==> config.mk <==
export PLATFORM = ihp-sg13g2
export DESIGN_NAME = mdu_sequencer
export DESIGN_NICKNAME = d
export VERILOG_FILES = /design/src/rtl/mdu_sequencer.sv
export SDC_FILE = /design/constraint.sdc
export NUM_CORES = 1
export LEC_CHECK = 0
export ABC_AREA = 1
export BUFFER_PORTS_ARGS = -buffer_cell sg13g2_buf_4
export CORE_UTILIZATION = 46
export DETAILED_ROUTE_END_ITERATION = 6
export PLACE_DENSITY = 0.75
export REMOVE_ABC_BUFFERS = 1
export SYNTH_ARGS = -nofsm -noshare
export SYNTH_HDL_FRONTEND = slang
export SYNTH_SLANG_ARGS = --single-unit
export TNS_END_PERCENT = 100
==> constraint.sdc <==
create_clock -name clk -period 6.25 [get_ports clk]
set_input_delay 1.25 -clock clk [delete_from_list [all_inputs] [get_ports clk]]
set_output_delay 1.25 -clock clk [all_outputs]
set_load 0.1 [all_outputs]
==> src/rtl/mdu_sequencer.sv <==
// Sequencer between execute and the iterative mul/div units: latches one M-op,
// pulses the unit start, stalls until done (or watchdog), then strobes the result.
module mdu_sequencer #(
  parameter int TIMEOUT_CYCLES = 64
) (
  input  logic        clk,
  input  logic        rst,
  input  logic        req_valid,
  input  logic [4:0]  alu_op,
  input  logic [31:0] src_a,
  input  logic [31:0] src_b,
  input  logic [4:0]  rd_in,
  input  logic        flush,
  output logic        stall,
  output logic        wb_valid,
  output logic [31:0] wb_data,
  output logic [4:0]  wb_rd,
  output logic        mul_start,
  output logic        div_start,
  output logic [1:0]  mul_opcode,
  output logic [1:0]  div_opcode,
  output logic [31:0] operand1,
  output logic [31:0] operand2,
  input  logic        mul_done,
  input  logic        div_done,
  input  logic [31:0] mul_result,
  input  logic [31:0] div_result,
  output logic        timeout_err
);

  localparam int CW = $clog2(TIMEOUT_CYCLES + 1);
  localparam logic [CW-1:0] TMO = CW'(TIMEOUT_CYCLES);

  localparam logic [2:0] S_IDLE  = 3'd0;
  localparam logic [2:0] S_ISSUE = 3'd1;
  localparam logic [2:0] S_WAIT  = 3'd2;
  localparam logic [2:0] S_DRAIN = 3'd3;
  localparam logic [2:0] S_RESP  = 3'd4;

  logic [2:0]    r_state;
  logic [31:0]   r_op1;
  logic [31:0]   r_op2;
  logic [1:0]    r_opcode;
  logic          r_is_div;
  logic [4:0]    r_rd;
  logic [31:0]   r_wb_data;
  logic [CW-1:0] r_cnt;
  logic          r_timeout;

  logic [4:0]    w_op_idx;
  logic          w_is_m;
  logic          w_accept;
  logic          w_req_div;
  logic          w_ovf;
  logic          w_fast;
  logic [31:0]   w_fast_data;
  logic          w_done;
  logic [31:0]   w_result;
  logic [CW-1:0] w_cnt_inc;
  logic          w_tmo;

  // M-ops occupy codes 11..18: bit 2 of the offset picks the divider, bits 1:0 the unit opcode
  assign w_op_idx  = alu_op - 5'd11;
  assign w_is_m    = (alu_op >= 5'd11) && (alu_op <= 5'd18);
  assign w_accept  = (r_state == S_IDLE) && req_valid && w_is_m && !flush;
  assign w_req_div = w_op_idx[2];
  assign w_ovf     = (src_a == 32'h8000_0000) && (src_b == 32'hFFFF_FFFF) && !w_op_idx[0];
  assign w_fast    = w_req_div && ((src_b == 32'd0) || w_ovf);

  always_comb begin
    w_fast_data = 32'd0;
    if (src_b == 32'd0)
      w_fast_data = w_op_idx[1] ? src_a : 32'hFFFF_FFFF;
    else if (!w_op_idx[1])
      w_fast_data = 32'h8000_0000;
  end

  assign w_done    = r_is_div ? div_done : mul_done;
  assign w_result  = r_is_div ? div_result : mul_result;
  assign w_cnt_inc = r_cnt + 1'b1;
  assign w_tmo     = (w_cnt_inc == TMO);

  always_ff @(posedge clk or posedge rst) begin
    if (rst) begin
      r_state   <= S_IDLE;
      r_op1     <= 32'd0;
      r_op2     <= 32'd0;
      r_opcode  <= 2'd0;
      r_is_div  <= 1'b0;
      r_rd      <= 5'd0;
      r_wb_data <= 32'd0;
      r_cnt     <= '0;
      r_timeout <= 1'b0;
    end else begin
      case (r_state)
        S_IDLE: begin
          if (w_accept) begin
            r_op1    <= src_a;
            r_op2    <= src_b;
            r_opcode <= w_op_idx[1:0];
            r_is_div <= w_req_div;
            r_rd     <= rd_in;
            if (w_fast) begin
              r_wb_data <= w_fast_data;
              r_state   <= S_RESP;
            end else begin
              r_state <= S_ISSUE;
            end
          end
        end
        S_ISSUE: begin
          r_cnt   <= '0;
          r_state <= flush ? S_DRAIN : S_WAIT;
        end
        S_WAIT: begin
          if (w_done) begin
            if (flush) begin
              r_state <= S_IDLE;
            end else begin
              r_wb_data <= w_result;
              r_state   <= S_RESP;
            end
          end else if (w_tmo) begin
            r_timeout <= 1'b1;
            if (flush) begin
              r_state <= S_IDLE;
            end else begin
              r_wb_data <= 32'd0;
              r_state   <= S_RESP;
            end
          end else begin
            r_cnt   <= w_cnt_inc;
            r_state <= flush ? S_DRAIN : S_WAIT;
          end
        end
        S_DRAIN: begin
          // the killed op's unit must still finish before a new op may start
          if (w_done) begin
            r_state <= S_IDLE;
          end else if (w_tmo) begin
            r_timeout <= 1'b1;
            r_state   <= S_IDLE;
          end else begin
            r_cnt <= w_cnt_inc;
          end
        end
        S_RESP:  r_state <= S_IDLE;
        default: r_state <= S_IDLE;
      endcase
    end
  end

  assign stall = w_accept || (r_state == S_ISSUE) || (r_state == S_WAIT) ||
                 ((r_state == S_DRAIN) && req_valid && w_is_m);
  assign wb_valid    = (r_state == S_RESP) && !flush;
  assign wb_data     = r_wb_data;
  assign wb_rd       = r_rd;
  assign mul_start   = (r_state == S_ISSUE) && !r_is_div;
  assign div_start   = (r_state == S_ISSUE) && r_is_div;
  assign mul_opcode  = r_opcode;
  assign div_opcode  = r_opcode;
  assign operand1    = r_op1;
  assign operand2    = r_op2;
  assign timeout_err = r_timeout;

endmodule

==> results_dict.tcl <==
set metrics [dict create \
    worstPathArrival_ps 2180 \
    fin_worst_skew_ps 4.74 \
    power_density_nw_per_um2 284 \
    placementRows 40 \
    reg2reg_slack_ps 4180 \
    tightest_slew_ps 511 \
    min_path_cells 1 \
    taps 0 \
    p_leak_nw 585 \
    dp_slack_ps 2800 \
    grt_pass1_wl_um 44900 \
    fmax_mhz 291 \
    grt_pass1_vias 6201 \
    overflow 0 \
    stdcell_area_um2 16600 \
    die_w_um 191 \
    seq_area_frac_synth 0.504 \
    clkTransAtPathRegs_ps 20 \
    finalHoldViolCount 0 \
    violations "max-fanout violations" \
    worstPathMaxFanout 5 \
    n_antenna_cell 0 \
    place.gp.congestion 0.537 \
    ys_types 25 \
    drt_iter0_markers 260 \
    max_cap_violations 0 \
    drt-total-wl_um 29900 \
    cts.sinks 115 \
    clockRootBuffer "buf_8" \
    ir_worst_vdd_mv 4.04 \
    period_share 0.549 \
    grt_usage 0.110 \
    cts_tree "done" \
    syn_area_per_cell_um2 15.0 \
    cp.required_ps 5000 \
    grt_max_degree 17 \
    cp-start-kind "input port" \
    reg2reg_depth 12 \
    place_hpwl_um 24300 \
    route.detailed.drc 0 \
    post_cts_resized 0 \
    initial_core_util 0.475 \
    first_pass_iters 4 \
    cts_buffers 49 \
    cp-end-kind "primary output" \
    min_from "timeout_err" \
    placed_area_um2 15000 \
    fin_crit_ps 3430 \
    numPortBuffers 253 \
    clk_latency_ps 370 \
    max_slew_margin 0.796 \
    wire_per_inst_um 27.5 \
    syn2layout_area_growth_pct 48.2 \
    fin_util 0.704 \
    via_per_inst 5.47 \
    synthesis.area_um2 11200 \
    clockBufferDepth 3 \
    antenna_found_initial 0 \
    via_count 5963 \
    nFillCells 1117 \
    fp.dieH_um 191 \
    core_area_um2 23500 \
    dieArea_um2 36400 \
    outcome "complete, but fails checks" \
    critPathKind "in -> out" \
    whs_endpoint "timeout_err" \
    setup_viol_count_final 0 \
    hp-class "reg -> reg" \
    r2r_start "r_cnt[1]" \
    cts_hold_buffers 0 \
    reg2reg_to "wb_data[27]" \
    postCtsSetupBuffers 0 \
    ios 254 \
    drive_above_1_share 0.336 \
    finalSetupTns_ps 0 \
    rsz0062_at_grt "false" \
    finalWorstSetupSlack_ps 2820 \
    dp.cells 1028 \
    slew_violations 0 \
    synth_warnings 1 \
    drv_fanout 1 \
    h-tree-depth 5 \
    fin_cells 1090 \
    synth_seq_cells 115 \
    drtAntennaViolNets 0 \
    nets 1223 \
    syn_inst 746 \
]
per-layer routing:
layer   global-route usage  up-vias  wire length [µm]
Metal2               0.268     2664             15600
Metal5                   0        -                12
Metal1                   -     3202                 -
Metal3               0.179       95             13700
Metal4            0.000489        2               596
how the worst max path moves through the flow:
| stage | slack (ps) | cells past startpoint | end | start |
|---|---|---|---|---|
| 4_1_cts | 2800 | 9 | stall | alu_op[0] |
| 2_1_floorplan | 280 | 7 | stall | alu_op[0] |
| 3_5_place_dp | 2800 | 9 | stall | alu_op[0] |
| 3_3_place_gp | 2840 | 9 | stall | alu_op[0] |
| 5_1_grt | 2700 | 9 | stall | alu_op[0] |
| 6_report | 2820 | 9 | stall | alu_op[0] |
sequential cells by signal, indices dropped and copies added (netlist names):
register     count
div_opcode       2
operand1        32
operand2        32
r_cnt            7
r_is_div         1
r_state          3
timeout_err      1
wb_data         32
wb_rd            5
cells by family (layout without fill, tap and decap cells):
kind of cell | Yosys count | in the layout | synth area share
compound gates | 155 | 155 | 0.126
simple gates | 327 | 327 | 0.254
xor+xnor | 2 | 2 | 0.00260
flops | 115 | 115 | 0.504
mux | 24 | 24 | 0.0390
buf+inv | 123 | 467 | 0.0742
power breakdown:
| group | switching (mW) | total [mW] | internal, mW |
|---|---|---|---|
| clock network | 0.301 | 1.06 | 0.763 |
| registers | 0.135 | 1.57 | 1.44 |
| logic | 1.51 | 2.06 | 0.549 |
| total | 1.95 | 4.70 | 2.75 |
cell usage after synthesis, drive strengths merged:
library cell / n / area, µm²
nand2: 185 / 1560
dfrbpq: 115 / 5630
o21ai: 85 / 771
inv: 74 / 403
a21oi: 68 / 617
buf: 49 / 426
nand3: 45 / 408
nor2: 34 / 254
nor2b: 34 / 308
mux2: 24 / 435
nor3: 10 / 98.0
nand4: 8 / 87.1
nor4: 6 / 65.3
and2: 2 / 18.1
nand2b: 2 / 18.1
a21o: 1 / 12.7
a22oi: 1 / 10.8
and4: 1 / 14.5
xnor2: 1 / 14.5
xor2: 1 / 14.5
critical path: stages:
cell and delay [ps]:
buf_4 80, nand2_1 80, nand2_1 90, a21oi_1 50
nor2b_1 80, nand3_1 180, and2_1 140, nand3_1 50
buf_4 180
layout make-up:
class                      instances  area (µm²)  share of cell area
timing repair buffer             331        4240               0.256
clock buffer                      49        1500              0.0908
sequential                       115        5630               0.340
inverter                          74         403              0.0243
clock inverter                    13        70.8             0.00427
multi-input combinational        508        4710               0.285
stage by stage:
step / hold WS (ps) / total power, mW
final: 287 / 4.70
after global routing: 297 / 4.87
after floorplan: 259 / 3.01
after CTS: 289 / 4.72
after global placement: 277 / 3.62
after detailed placement: 282 / 3.64
cells in the final DEF (no fill, tap or decap), types with 2 or more instances in the layout:
cell and instances:
a21oi_1 68, and2_1 2, buf_1 78, buf_16 16, buf_4 253, buf_8 33, dfrbpq_1 115, inv_1 87
mux2_1 24, nand2_1 124, nand2_2 61, nand2b_1 2, nand3_1 45, nand4_1 8, nor2_1 32, nor2_2 2
nor2b_1 34, nor3_1 9, nor4_1 6, o21ai_1 85
No activity file was read; power rests on OpenSTA's default activity.
